## config.mk

```make
export PLATFORM = ihp-sg13g2
export DESIGN_NAME = edge_capture_unit_flat
export DESIGN_NICKNAME = d
export VERILOG_FILES = /design/src/rtl/edge_capture_unit_if.sv /design/src/rtl/edge_capture_unit.sv /design/src/flat_wrapper.sv
export SDC_FILE = /design/constraint.sdc
export NUM_CORES = 1
export LEC_CHECK = 0
export BUFFER_PORTS_ARGS = -buffer_cell sg13g2_buf_2
export CAP_MARGIN = 25
export CELL_PAD_IN_SITES_DETAIL_PLACEMENT = 0
export CELL_PAD_IN_SITES_GLOBAL_PLACEMENT = 1
export CORE_ASPECT_RATIO = 0.5
export CORE_MARGIN = 24
export CORE_UTILIZATION = 42
export CTS_CLUSTER_SIZE = 5
export DETAILED_ROUTE_END_ITERATION = 8
export GPL_ROUTABILITY_DRIVEN = 0
export PLACE_DENSITY = 0.78
export SLEW_MARGIN = 40
export SYNTH_ARGS = -nofsm -noshare
export SYNTH_HDL_FRONTEND = slang
export SYNTH_SLANG_ARGS = --single-unit
```

## constraint.sdc

```tcl
create_clock -name clk -period 2.7 [get_ports clk]
set_input_delay 0.27 -clock clk [delete_from_list [all_inputs] [get_ports clk]]
set_output_delay 0.27 -clock clk [all_outputs]
set_load 0.03 [all_outputs]
```

## src/rtl/edge_capture_unit_if.sv

```systemverilog
`default_nettype none
// ============================================================================
//  Module      : edge_capture_unit_if
//  Description : Control/status bundle for edge_capture_unit; master drives
//                the controls, slave (the capture unit) returns edge status.
//  Revision    : 1.0
// ============================================================================
interface edge_capture_unit_if #(
    parameter int WIDTH = 8,
    parameter int CNT_W = 16
);
    logic             en;
    logic [1:0]       mode;
    logic [WIDTH-1:0] din;
    logic [WIDTH-1:0] clr;
    logic [WIDTH-1:0] irq_mask;
    logic             count_clr;
    logic [WIDTH-1:0] pulse;
    logic [WIDTH-1:0] sticky;
    logic             irq;
    logic [CNT_W-1:0] evt_count;
    logic             ovf;

    modport master (
        output en, mode, din, clr, irq_mask, count_clr,
        input  pulse, sticky, irq, evt_count, ovf
    );

    modport slave (
        input  en, mode, din, clr, irq_mask, count_clr,
        output pulse, sticky, irq, evt_count, ovf
    );
endinterface
`default_nettype wire

```

## src/rtl/edge_capture_unit.sv

```systemverilog
`default_nettype none
// ============================================================================
//  Module      : edge_capture_unit
//  Description : Multi-channel rising/falling edge detector with one-cycle
//                pulses, W1C sticky flags, irq summary and saturating event
//                counter. Define EDGE_CAPTURE_SYNC_EN to add a 2-flop din
//                synchroniser with a priming fill delay.
//  Revision    : 1.0
// ============================================================================
module edge_capture_unit #(
    parameter int WIDTH = 8,
    parameter int CNT_W = 16
) (
    input wire            clk,
    input wire            rst_n,
    edge_capture_unit_if.slave bus
);
    localparam logic [CNT_W-1:0] c_CNT_MAX = {CNT_W{1'b1}};

    logic [WIDTH-1:0] w_din;
    logic             w_fill_done;

`ifdef EDGE_CAPTURE_SYNC_EN
    logic [WIDTH-1:0] r_sync1;
    logic [WIDTH-1:0] r_sync2;
    logic [1:0]       r_fill;

    // Fill counter keeps priming off until the synchroniser holds real samples
    always_ff @(posedge clk or negedge rst_n) begin
        if (!rst_n) begin
            r_sync1 <= '0;
            r_sync2 <= '0;
            r_fill  <= 2'd0;
        end else begin
            r_sync1 <= bus.din;
            r_sync2 <= r_sync1;
            if (r_fill != 2'd2) begin
                r_fill <= r_fill + 2'd1;
            end
        end
    end

    assign w_din       = r_sync2;
    assign w_fill_done = (r_fill == 2'd2);
`else
    assign w_din       = bus.din;
    assign w_fill_done = 1'b1;
`endif

    logic [WIDTH-1:0] r_prev;
    logic             r_primed;
    logic [WIDTH-1:0] r_pulse;
    logic [WIDTH-1:0] r_sticky;
    logic [CNT_W-1:0] r_count;
    logic             r_ovf;

    logic [WIDTH-1:0] w_rise;
    logic [WIDTH-1:0] w_fall;
    logic [WIDTH-1:0] w_det;
    logic [CNT_W-1:0] w_pc;
    logic [CNT_W:0]   w_sum;

    assign w_rise = w_din & ~r_prev;
    assign w_fall = ~w_din & r_prev;

    always_comb begin
        w_det = '0;
        if (bus.en && r_primed) begin
            w_det = (bus.mode[0] ? w_rise : '0) | (bus.mode[1] ? w_fall : '0);
        end
    end

    always_comb begin
        w_pc = '0;
        for (int i = 0; i < WIDTH; i++) begin
            w_pc = w_pc + {{(CNT_W-1){1'b0}}, w_det[i]};
        end
    end

    // One extra bit so a wrap is visible as saturation rather than lost
    assign w_sum = {1'b0, r_count} + {1'b0, w_pc};

    always_ff @(posedge clk or negedge rst_n) begin
        if (!rst_n) begin
            r_prev   <= '0;
            r_primed <= 1'b0;
            r_pulse  <= '0;
            r_sticky <= '0;
        end else begin
            r_prev   <= w_din;
            r_primed <= r_primed | (bus.en & w_fill_done);
            r_pulse  <= w_det;
            r_sticky <= (r_sticky & ~bus.clr) | w_det;
        end
    end

    always_ff @(posedge clk or negedge rst_n) begin
        if (!rst_n) begin
            r_count <= '0;
            r_ovf   <= 1'b0;
        end else if (bus.count_clr) begin
            r_count <= w_pc;
            r_ovf   <= 1'b0;
        end else if (w_sum[CNT_W]) begin
            r_count <= c_CNT_MAX;
            r_ovf   <= 1'b1;
        end else begin
            r_count <= w_sum[CNT_W-1:0];
        end
    end

    assign bus.pulse     = r_pulse;
    assign bus.sticky    = r_sticky;
    assign bus.irq       = |(r_sticky & bus.irq_mask);
    assign bus.evt_count = r_count;
    assign bus.ovf       = r_ovf;

endmodule
`default_nettype wire

```

## src/flat_wrapper.sv

```systemverilog
// flat-port wrapper written by rule: the top's interface ports become plain ports
module edge_capture_unit_flat 
#(
    parameter int WIDTH = 8,
    parameter int CNT_W = 16
)
  (clk, rst_n, bus_en, bus_mode, bus_din, bus_clr, bus_irq_mask, bus_count_clr, bus_pulse, bus_sticky, bus_irq, bus_evt_count, bus_ovf);
  edge_capture_unit_if #(.WIDTH(WIDTH), .CNT_W(CNT_W)) bus_i ();
  input wire clk;
  input wire rst_n;
  input wire logic [$bits(bus_i.en)-1:0] bus_en;
  input wire logic [$bits(bus_i.mode)-1:0] bus_mode;
  input wire logic [$bits(bus_i.din)-1:0] bus_din;
  input wire logic [$bits(bus_i.clr)-1:0] bus_clr;
  input wire logic [$bits(bus_i.irq_mask)-1:0] bus_irq_mask;
  input wire logic [$bits(bus_i.count_clr)-1:0] bus_count_clr;
  output wire logic [$bits(bus_i.pulse)-1:0] bus_pulse;
  output wire logic [$bits(bus_i.sticky)-1:0] bus_sticky;
  output wire logic [$bits(bus_i.irq)-1:0] bus_irq;
  output wire logic [$bits(bus_i.evt_count)-1:0] bus_evt_count;
  output wire logic [$bits(bus_i.ovf)-1:0] bus_ovf;
  assign bus_i.en = bus_en;
  assign bus_i.mode = bus_mode;
  assign bus_i.din = bus_din;
  assign bus_i.clr = bus_clr;
  assign bus_i.irq_mask = bus_irq_mask;
  assign bus_i.count_clr = bus_count_clr;
  assign bus_pulse = bus_i.pulse;
  assign bus_sticky = bus_i.sticky;
  assign bus_irq = bus_i.irq;
  assign bus_evt_count = bus_i.evt_count;
  assign bus_ovf = bus_i.ovf;
  edge_capture_unit #(.WIDTH(WIDTH), .CNT_W(CNT_W)) u_core (.clk(clk), .rst_n(rst_n), .bus(bus_i));
endmodule
```

==> flow_summary.json, run 1 <==
{
  "result_of_the_run": "completed",
  "max-cap-violations": 0,
  "worst-endpoint-arrival_ns": 2.53,
  "fanout_violations": 0,
  "fin_crit_sh_pct": 92.1,
  "synth_area_um2": 4080,
  "number_of_diodes_added_for_antenna_fixing": 0,
  "yosysWarningCount": 1,
  "port_buffers": 63,
  "post_synth_num_cell_types": 31,
  "clk_pin_slew_worst_paths_ns": 0.03,
  "syn-num-nets": 268,
  "fp-row-count": 17,
  "timing.final.hold_violations": 0,
  "post_drt_wl_per_cell_um": 25.7,
  "post-dp-hpwl_um": 6850,
  "reg2reg_slack_ns": 0.21,
  "post-synth-top-area-cell": "sg13g2_dfrbpq_1",
  "drt-vias-per-instance": 6.05,
  "post_synth_mux_area_share_pct": 0.445,
  "critPathMaxFanout": 7,
  "maximum_number_of_pins_on_one_net_before_global_route_repair": 9,
  "floorplan.initialDensity_pct": 45.6,
  "cts_htree_levels": 3,
  "synth_seq_area_share_pct": 50.5,
  "achievable-frequency_mhz": 402,
  "fp.dieArea_um2": 22000,
  "clk_latency_ns": 0.17,
  "dieWidth_um": 187,
  "detail_route.wirelength_um": 8840,
  "metal3_length_um": 3960,
  "route.metal4.wl_um": 57,
  "crit_path_max_incr_delay_ns": 0.23,
  "num-nets-final": 370,
  "fin_crit_ns": 2.49,
  "synth_compound_gate_area_share_pct": 14.9,
  "cts.path.max_buffers": 2,
  "cts.sinks": 42,
  "p_per_area_nw_per_um2": 307,
  "totalNegativeSetupSlack_ns": 0,
  "synthToLayoutAreaGrowth_pct": 24.4,
  "filler_free_cell_count_of_the_finished_design": 344,
  "crit_buf_inv": 1,
  "grt_pass1_wl_um": 13900,
  "path_delay_family": "compound AO/OA/AOI/OAI gates",
  "global_route.overflow_total": 0,
  "vias": 2081,
  "nWellTaps": 0,
  "avgSynthCellArea_um2": 17.1,
  "synth-xor-area-share_pct": 5.70,
  "ios": 64,
  "final_max_slew_viol_count": 0,
  "yosys.area_share.simple_pct": 24.7,
  "timing.slew.headroom_pct": 86.5,
  "tritoncts": "done",
  "holdCritPathClass": "input port to register",
  "grt_antenna_before_repair": 0,
  "cell_types_with_the_largest_area_share_after_synthesis": "sg13g2_dfrbpq_1 (50%), sg13g2_nand3b_1 (4.4%), sg13g2_a21oi_1 (3.6%)",
  "synthesis.instances": 238,
  "initialDrtViolationCount": 112,
  "ant_nets": 0,
  "vdd.ir_drop.worst_mv": 2.96,
  "die_y_um": 118,
  "post-place-cells": 311,
  "synth_comb_area_leader": "simple AND/OR/NAND/NOR gates",
  "clock-skew-final_ns": 0.00254,
  "fin_total_pwr_mw": 1.56,
  "drive_above_1_share_pct": 24.1,
  "track_usage_pct": 5.52,
  "dr.pass1.iters": 4,
  "setup.worst_path.end_class": "register",
  "cts.root.buffer_cell": "sg13g2_buf_8",
  "worst-endpoint-required_ns": 2.75,
  "first_global_vias": 2216,
  "crit_type": "register to register",
  "crit_path_top_delay_cell": "sg13g2_a221oi_1",
  "numCtsBuffers": 9,
  "static-leakage-power_nw": 269,
  "drt-metal2-wl_um": 4830,
  "max_slew.worst_pin.slew_ns": 0.339,
  "crit_path_start_kind": "register",
  "route.detailed.drc": 0,
  "yosys.area.top_type_share_pct": 50.5,
  "postSynthRegisterBits": 42,
  "placeable_core_region_um2": 8940,
  "finalSetupViolCount": 0,
  "cp_cell_sequence": "nor2b_1, nand2b_1, a221oi_1, buf_1, o21ai_1, a21oi_1, o21ai_1, or3_1, a221oi_1, nand4_1, a21o_2, nand2b_2, a21o_1, a22oi_1"
}
[cell usage in the layout, fill, tap and decap left out, types with 9 or more instances in the layout]
cell type        synthesis  layout
sg13g2_nand3b_1         14      14
sg13g2_nand2_1          11      11
sg13g2_nand2b_1         14      14
sg13g2_xnor2_1          10      10
sg13g2_nor2_1           11      10
sg13g2_buf_1             2      31
sg13g2_a21oi_1          16      16
sg13g2_inv_1            17      23
sg13g2_a22oi_1          11      11
sg13g2_dfrbpq_1         42      42
sg13g2_o21ai_1          12      12
sg13g2_buf_8             2       9
sg13g2_nor3_1            9       9
sg13g2_buf_2             0      64
[metal layers]
metal   global-route usage [%]  up-vias  part of all wire, %
Metal1                       -     1097                    -
Metal2                    13.7      968                   55
Metal3                    8.89       16                   45
Metal4                       0        0                 0.64
Metal5                       0        -                    0
[where the power goes]
group          switching [mW]  internal [mW]
registers              0.0213          0.887
clock network           0.172          0.252
logic                   0.134         0.0916
total                   0.328           1.23
[flip-flops by register name (all words and copies together), names as in the netlist]
name	flops
u_core.r_prev	8
u_core.bus.pulse	8
u_core.bus.evt_count	16
u_core.r_primed	1
u_core.bus.sticky	8
u_core.bus.ovf	1
[synthesized netlist by cell type]
master,instances
sg13g2_nand2b_2,1
sg13g2_or3_1,2
sg13g2_nor3_1,9
sg13g2_a221oi_1,7
sg13g2_buf_8,2
sg13g2_a21o_1,7
sg13g2_nor4_1,3
sg13g2_nor2b_1,4
sg13g2_nand4_1,7
sg13g2_and4_1,4
sg13g2_nor2_1,11
sg13g2_or2_1,7
sg13g2_nor2_2,1
sg13g2_a22oi_1,11
sg13g2_xnor2_1,10
sg13g2_dfrbpq_1,42
sg13g2_nand3_1,6
sg13g2_nand2b_1,14
sg13g2_o21ai_1,12
sg13g2_nor3_2,1
sg13g2_nand2_2,1
sg13g2_and2_1,4
sg13g2_nand2_1,11
sg13g2_inv_1,17
sg13g2_buf_1,2
sg13g2_mux2_1,1
sg13g2_a21oi_2,3
sg13g2_a21oi_1,16
sg13g2_and3_1,2
sg13g2_nand3b_1,14
sg13g2_xor2_1,6
[layout make-up]
| class | count | area, um2 |
|---|---|---|
| Fill cell | 497 | 3870 |
| Sequential cell | 42 | 2060 |
| Multi-Input combinational cell | 175 | 1870 |
| Timing Repair Buffer | 95 | 806 |
| Clock buffer | 9 | 212 |
| Inverter | 17 | 92.5 |
| Clock inverter | 6 | 32.7 |
[through the flow]
step / area [um2] / hold WS [ns] / util, % / setup slack (ns)
2_1_floorplan: 4080 / 0.302 / - / 0.327
6_report: 5070 / 0.194 / 56.7 / 0.214
5_1_grt: 5070 / 0.176 / 56.7 / -0.0198
3_5_place_dp: 4690 / 0.290 / 52.4 / 0.000898
3_3_place_gp: 4690 / 0.291 / 52.4 / 0.0733
4_1_cts: 4930 / 0.182 / 55.2 / 0.0894
[logic make-up (layout without fill, tap and decap cells)]
| group | count (synthesis) | count (layout) |
|---|---|---|
| and+or+nand+nor | 102 | 102 |
| AOI/OAI and AO/OA | 56 | 56 |
| DFF | 42 | 42 |
| buffers and inverters | 21 | 127 |
| xor gates and xnor gates | 16 | 16 |
| muxes | 1 | 1 |
[worst paths after layout]
check | cells past startpoint | end | from
worst max-delay path | 14 | u_core.bus.evt_count[2] | u_core.r_prev[1]
worst min-delay path | 1 | u_core.r_prev[6] | bus_din[6]
worst max register to register | 14 | u_core.bus.evt_count[2] | u_core.r_prev[1]
worst min register to register | 2 | u_core.bus.sticky[7] | u_core.bus.sticky[7]
max in group asynchronous | 4 | u_core.bus.sticky[2] | rst_n
min in group asynchronous | 1 | u_core.bus.evt_count[11] | rst_n
[timing repair]
item	CTS	global route
setup buffers	0	18
hold buffers	0	0
setup endpoints to repair	0	16
resized for setup	0	3
Note: power is estimated with default switching activity, not from simulation.
==> run 2: changes to the inputs <==
CORE_UTILIZATION = 45   (was 42)
PLACE_DENSITY = 0.83   (was 0.78)
SETUP_SLACK_MARGIN = 0.2   (was default)
clock period = 3 ns   (was 2.7 ns; I/O delays follow)
==> flow_summary.json, run 2 (synthesis gave the netlist of run 1 again) <==
{
  "result_of_the_run": "completed",
  "mostFrequentLayoutCell": "sg13g2_buf_2",
  "nWellTaps": 0,
  "clk_latency_ns": 0.23,
  "ant_nets": 0,
  "worst-endpoint-required_ns": 3.10,
  "p_per_area_nw_per_um2": 259,
  "dpl-instance-area_um2": 4670,
  "multi_input_comb_area_um2": 1870,
  "clock-skew-final_ns": 0.00890,
  "holdCritPathClass": "input port to register",
  "fin_total_pwr_mw": 1.26,
  "finalSetupViolCount": 0,
  "drt-vias-per-instance": 6.04,
  "cp_cell_sequence": "nand2_2, a21oi_1, xnor2_1, xnor2_1, xnor2_1, a21oi_2, or2_1, a221oi_1, buf_2, nand4_1, a21o_1, nand2b_2, a21o_1, a22oi_1",
  "n_fill_cell": 478,
  "crit_path_top_delay_cell": "sg13g2_dfrbpq_1",
  "post_drt_wl_per_cell_um": 25.7,
  "cts.path.max_buffers": 2,
  "timing.final.hold_violations": 0,
  "fanout_violations": 0,
  "numCtsBuffers": 9,
  "ios": 64,
  "crit_path_most_repeated_cell": "sg13g2_xnor2_1",
  "crit_path_start_kind": "register",
  "track_usage_pct": 5.46,
  "crit_type": "register to register",
  "largest_register_ffs": 16,
  "vdd.ir_drop.worst_mv": 2.66,
  "placeable_core_region_um2": 8640,
  "cts_htree_levels": 3,
  "max_slew.worst_pin.slew_ns": 0.345,
  "timing.slew.headroom_pct": 86.3,
  "dieWidth_um": 183,
  "tritoncts": "done",
  "cts_resized": 0,
  "final_critical_path_setup_slack_ns": 0.492,
  "dr.pass1.iters": 4,
  "totalNegativeSetupSlack_ns": 0,
  "crit_buf_inv": 1,
  "synthToLayoutAreaGrowth_pct": 18.9,
  "layout.cells.most_common_list": "sg13g2_buf_2 (64), sg13g2_dfrbpq_1 (42), sg13g2_inv_1 (23), sg13g2_a21oi_1 (16)",
  "fin_crit_ns": 2.51,
  "grt_pass1_wl_um": 13400,
  "first_global_vias": 2091,
  "crit_path_max_incr_delay_ns": 0.22,
  "clk_pin_slew_worst_paths_ns": 0.05,
  "num-nets-final": 351,
  "vias": 1962,
  "regArea_um2": 2060,
  "number_of_diodes_added_for_antenna_fixing": 0,
  "detail_route.wirelength_um": 8360,
  "worst-endpoint-arrival_ns": 2.61,
  "max-cap-violations": 0,
  "final_max_slew_viol_count": 0,
  "maximum_number_of_pins_on_one_net_before_global_route_repair": 9,
  "fp.dieArea_um2": 21100,
  "global_route.overflow_total": 0,
  "floorplan.initialDensity_pct": 47.2,
  "achievable-frequency_mhz": 399,
  "dpl_worst_slack_ns": 0.167,
  "initialDrtViolationCount": 119,
  "static-leakage-power_nw": 262,
  "setup.worst_path.end_class": "register",
  "cts_hold_buf": 0,
  "drive_above_1_share_pct": 24.6,
  "die_y_um": 115,
  "final_standard_cell_area_without_fillers_um2": 4850,
  "setup_repair_after_global_routing_missed_its_margin": "no",
  "post-dp-hpwl_um": 6520,
  "critPathMaxFanout": 8,
  "port_buffers": 63,
  "path_delay_family": "compound AO/OA/AOI/OAI gates",
  "fin_crit_sh_pct": 83.6,
  "route.detailed.drc": 0,
  "grt_antenna_before_repair": 0,
  "fp-row-count": 17,
  "cts.root.buffer_cell": "sg13g2_buf_4",
  "cts.sinks": 42
}
run 2: metrics by stage:
stage               std cells  hold slack, ns  util (%)
floorplan                 238           0.318         -
global placement          308           0.299      54.0
detailed placement        308           0.289      54.0
CTS                       323           0.152      55.9
global route              325           0.139      56.1
finish                    325           0.169      56.1
run 2: metal layers:
metal,track usage (%),wire length (um),up-vias
Metal3,8.43,3540,25
Metal5,0,0,-
Metal2,14.0,4730,883
Metal4,0,78,0
Metal1,-,-,1054
run 2: timing repair:
action,4_1_cts,5_1_grt
endpoints found under the setup margin,0,15
setup buffers,0,2
endpoints found under the hold margin,0,0
run 2: worst paths after layout:
kind | start | to | slack, ns | depth (start not counted)
max | u_core.r_primed | u_core.bus.evt_count[2] | 0.49 | 14
min | bus_din[2] | u_core.r_prev[2] | 0.17 | 1
max reg2reg | u_core.r_primed | u_core.bus.evt_count[2] | 0.49 | 14
min reg2reg | u_core.bus.evt_count[8] | u_core.bus.evt_count[8] | 0.31 | 2
max in group asynchronous | rst_n | u_core.bus.evt_count[8] | 2.20 | 3
min in group asynchronous | rst_n | u_core.r_prev[6] | 0.27 | 1
run 2: power by group:
group	total, mW	switching, mW	internal [mW]
Combinational	0.193	0.116	0.0769
Clock	0.247	0.131	0.116
Sequential	0.815	0.0196	0.795
run 2: final cells by class:
| class | count | area share (%) |
|---|---|---|
| clock buffers | 9 | 2.70 |
| inverters | 17 | 1.91 |
| clock inverters | 6 | 0.674 |
| flip-flops and latches | 42 | 42.5 |
| repair buffers | 76 | 13.8 |
| multi-input cells | 175 | 38.5 |
==> run 3: changes to the inputs <==
ABC_AREA = 1   (was default)
CORE_UTILIZATION = 37   (was 45)
PLACE_DENSITY = 0.74   (was 0.83)
clock period = 2 ns   (was 3 ns; I/O delays follow)
==> flow_summary.json, run 3 <==
{
  "dr.pass1.iters": 4,
  "holdCritPathClass": "input port to register",
  "initialDrtViolationCount": 155,
  "setup_repair_after_global_routing_missed_its_margin": "yes",
  "fanout_violations": 0,
  "synthFlopType": "sg13g2_dfrbpq_1",
  "setup.worst_path.end_class": "register",
  "clock-skew-final_ns": 0.00296,
  "layout.cells.most_common_list": "sg13g2_buf_1 (129), sg13g2_buf_2 (74), sg13g2_inv_1 (42), sg13g2_dfrbpq_1 (41), sg13g2_nand3_1 (33)",
  "postSynthRegisterBits": 42,
  "post-synth-top-area-cell": "sg13g2_dfrbpq_1",
  "fin_util_pct": 60.4,
  "ios": 64,
  "timing.slew.headroom_pct": 90.6,
  "fp-row-count": 18,
  "numCtsBuffers": 9,
  "power.internal_mw": 1.81,
  "synth_top_cells_by_count": "sg13g2_dfrbpq_1 (42), sg13g2_inv_1 (37), sg13g2_nand3_1 (33)",
  "grt_antenna_before_repair": 0,
  "die_y_um": 120,
  "syn-num-nets": 275,
  "nWellTaps": 0,
  "worst-endpoint-arrival_ns": 3.16,
  "power_frac_seq_pct": 51.9,
  "synth_area_um2": 3840,
  "worstHoldPathCells": 1,
  "synthesis.instances": 245,
  "r2r_cells": 43,
  "yosys.area.top_type_share_pct": 53.5,
  "num-nets-final": 491,
  "post-dp-hpwl_um": 6750,
  "first_global_vias": 2328,
  "global_route.overflow_total": 0,
  "avgSynthCellArea_um2": 15.7,
  "grt_pass1_wl_um": 14900,
  "ant_nets": 0,
  "tritoncts": "done",
  "vias": 2459,
  "cell_types_with_the_largest_area_share_after_synthesis": "sg13g2_dfrbpq_1 (54%), sg13g2_nand3_1 (7.8%), sg13g2_a21oi_1 (5.9%)",
  "max-cap-violations": 0,
  "placeable_core_region_um2": 9800,
  "p_per_area_nw_per_um2": 401,
  "power.net_switching_mw": 0.565,
  "post_synth_num_cell_types": 28,
  "drt-vias-per-instance": 5.29,
  "crit_path_max_incr_delay_ns": 0.19,
  "vdd.ir_drop.worst_mv": 8.26,
  "cts.root.buffer_cell": "sg13g2_buf_8",
  "detail_route.wirelength_um": 10500,
  "number_of_diodes_added_for_antenna_fixing": 0,
  "post_drt_wl_per_cell_um": 22.5,
  "maximum_number_of_pins_on_one_net_before_global_route_repair": 9,
  "crit_path_start_kind": "register",
  "hold-worst-slack_ns": 0.127,
  "reg2reg_slack_ns": -1.11,
  "clk_latency_ns": 0.17,
  "clock_power_share_pct": 23.8,
  "max_slew.worst_pin.slew_ns": 0.235,
  "crit_path_most_repeated_cell": "sg13g2_buf_1",
  "timing.final.hold_violations": 0,
  "floorplan.initialDensity_pct": 39.2,
  "cts.sinks": 42,
  "worst-endpoint-required_ns": 2.04,
  "fin_crit_sh_pct": 156,
  "yosysWarningCount": 1,
  "mostFrequentLayoutCell": "sg13g2_buf_1",
  "result_of_the_run": "complete, but fails checks",
  "final_max_slew_viol_count": 0,
  "synthToLayoutAreaGrowth_pct": 54.0,
  "finalSetupViolCount": 18,
  "violated_checks": "setup timing",
  "cts.path.max_buffers": 2,
  "drive_above_1_share_pct": 28.6,
  "clk_pin_slew_worst_paths_ns": 0.03,
  "final_critical_path_setup_slack_ns": -1.11,
  "port_buffers": 63,
  "route.detailed.drc": 0,
  "crit_path_top_delay_cell": "sg13g2_dfrbpq_2",
  "synth_seq_area_share_pct": 53.5,
  "comb_power_share_pct": 24.3,
  "fp.dieArea_um2": 23100,
  "critPathMaxFanout": 6,
  "static-leakage-power_nw": 280,
  "achievable-frequency_mhz": 321,
  "p_sw_share_pct": 23.8,
  "largest_register_ffs": 16,
  "cts_htree_levels": 3,
  "crit_type": "register to register",
  "dieWidth_um": 192,
  "track_usage_pct": 5.78,
  "fin_crit_ns": 3.11,
  "synthMostInstantiatedCell": "sg13g2_dfrbpq_1"
}
run 3: what timing repair did:
item	in CTS	in global routing
endpoints found under the setup margin	17	17
pin swaps	4	9
gates resized for setup	15	28
setup buffers	37	48
cloned	0	0
hold buffers	0	0
run 3: worst paths after layout:
check,startpoint,endpoint
worst max-delay path,u_core.r_primed,u_core.bus.sticky[0]
worst min-delay path,bus_din[1],u_core.r_prev[1]
worst max register to register,u_core.r_primed,u_core.bus.sticky[0]
worst min register to register,u_core.bus.evt_count[11],u_core.bus.evt_count[11]
max in group asynchronous,rst_n,u_core.r_prev[4]
min in group asynchronous,rst_n,u_core.bus.evt_count[13]
run 3: cells by family (layout without fill, tap and decap cells):
group | after synthesis | after routing | synth area share [%]
simple gates | 97 | 97 | 22.1
compound gates | 49 | 49 | 12.3
buf+inv | 43 | 263 | 6.75
flops | 42 | 42 | 53.5
xor+xnor | 14 | 14 | 5.29
run 3: routing by layer:
metal	routed length, um	track usage [%]
Metal2	5840	15.6
Metal3	3770	7.97
Metal4	843	0.515
Metal5	1	0
run 3: critical path: cells and delay by family, from the launching register on:
kind / cells / cell delay (ns)
compound gates: 1 / 0.03
buf+inv: 40 / 2.60
flops: 1 / 0.19
simple gates: 2 / 0.16
run 3: area by class of cell:
type	count	area (um2)
fill	528	3880
sequential	42	2060
timing repair buffer	208	1720
multi-input combinational	160	1660
inverter	40	240
clock buffer	9	212
clock inverter	6	32.7
run 3: power groups by stage:
stage                     Clock [mW]  Sequential [mW]  Combinational, mW
after global routing           0.621             1.24              0.631
after floorplan                    0             1.29              0.177
after CTS                      0.584             1.23              0.483
final                          0.566             1.23              0.577
after detailed placement           0             1.24              0.388
after global placement             0             1.24              0.378
run 3: per-stage QoR:
step / setup WS (ns) / TNS [ns] / power [mW] / std cells / instance area [um2]
global route: -1.38 / -21.71 / 2.49 / 465 / 5920
floorplan: -0.768 / -11.90 / 1.47 / 245 / 3860
finish: -1.11 / -16.72 / 2.38 / 465 / 5920
detailed placement: -0.945 / -14.69 / 1.63 / 365 / 4860
global placement: -0.796 / -12.83 / 1.62 / 365 / 4860
CTS: -0.798 / -12.53 / 2.30 / 417 / 5470
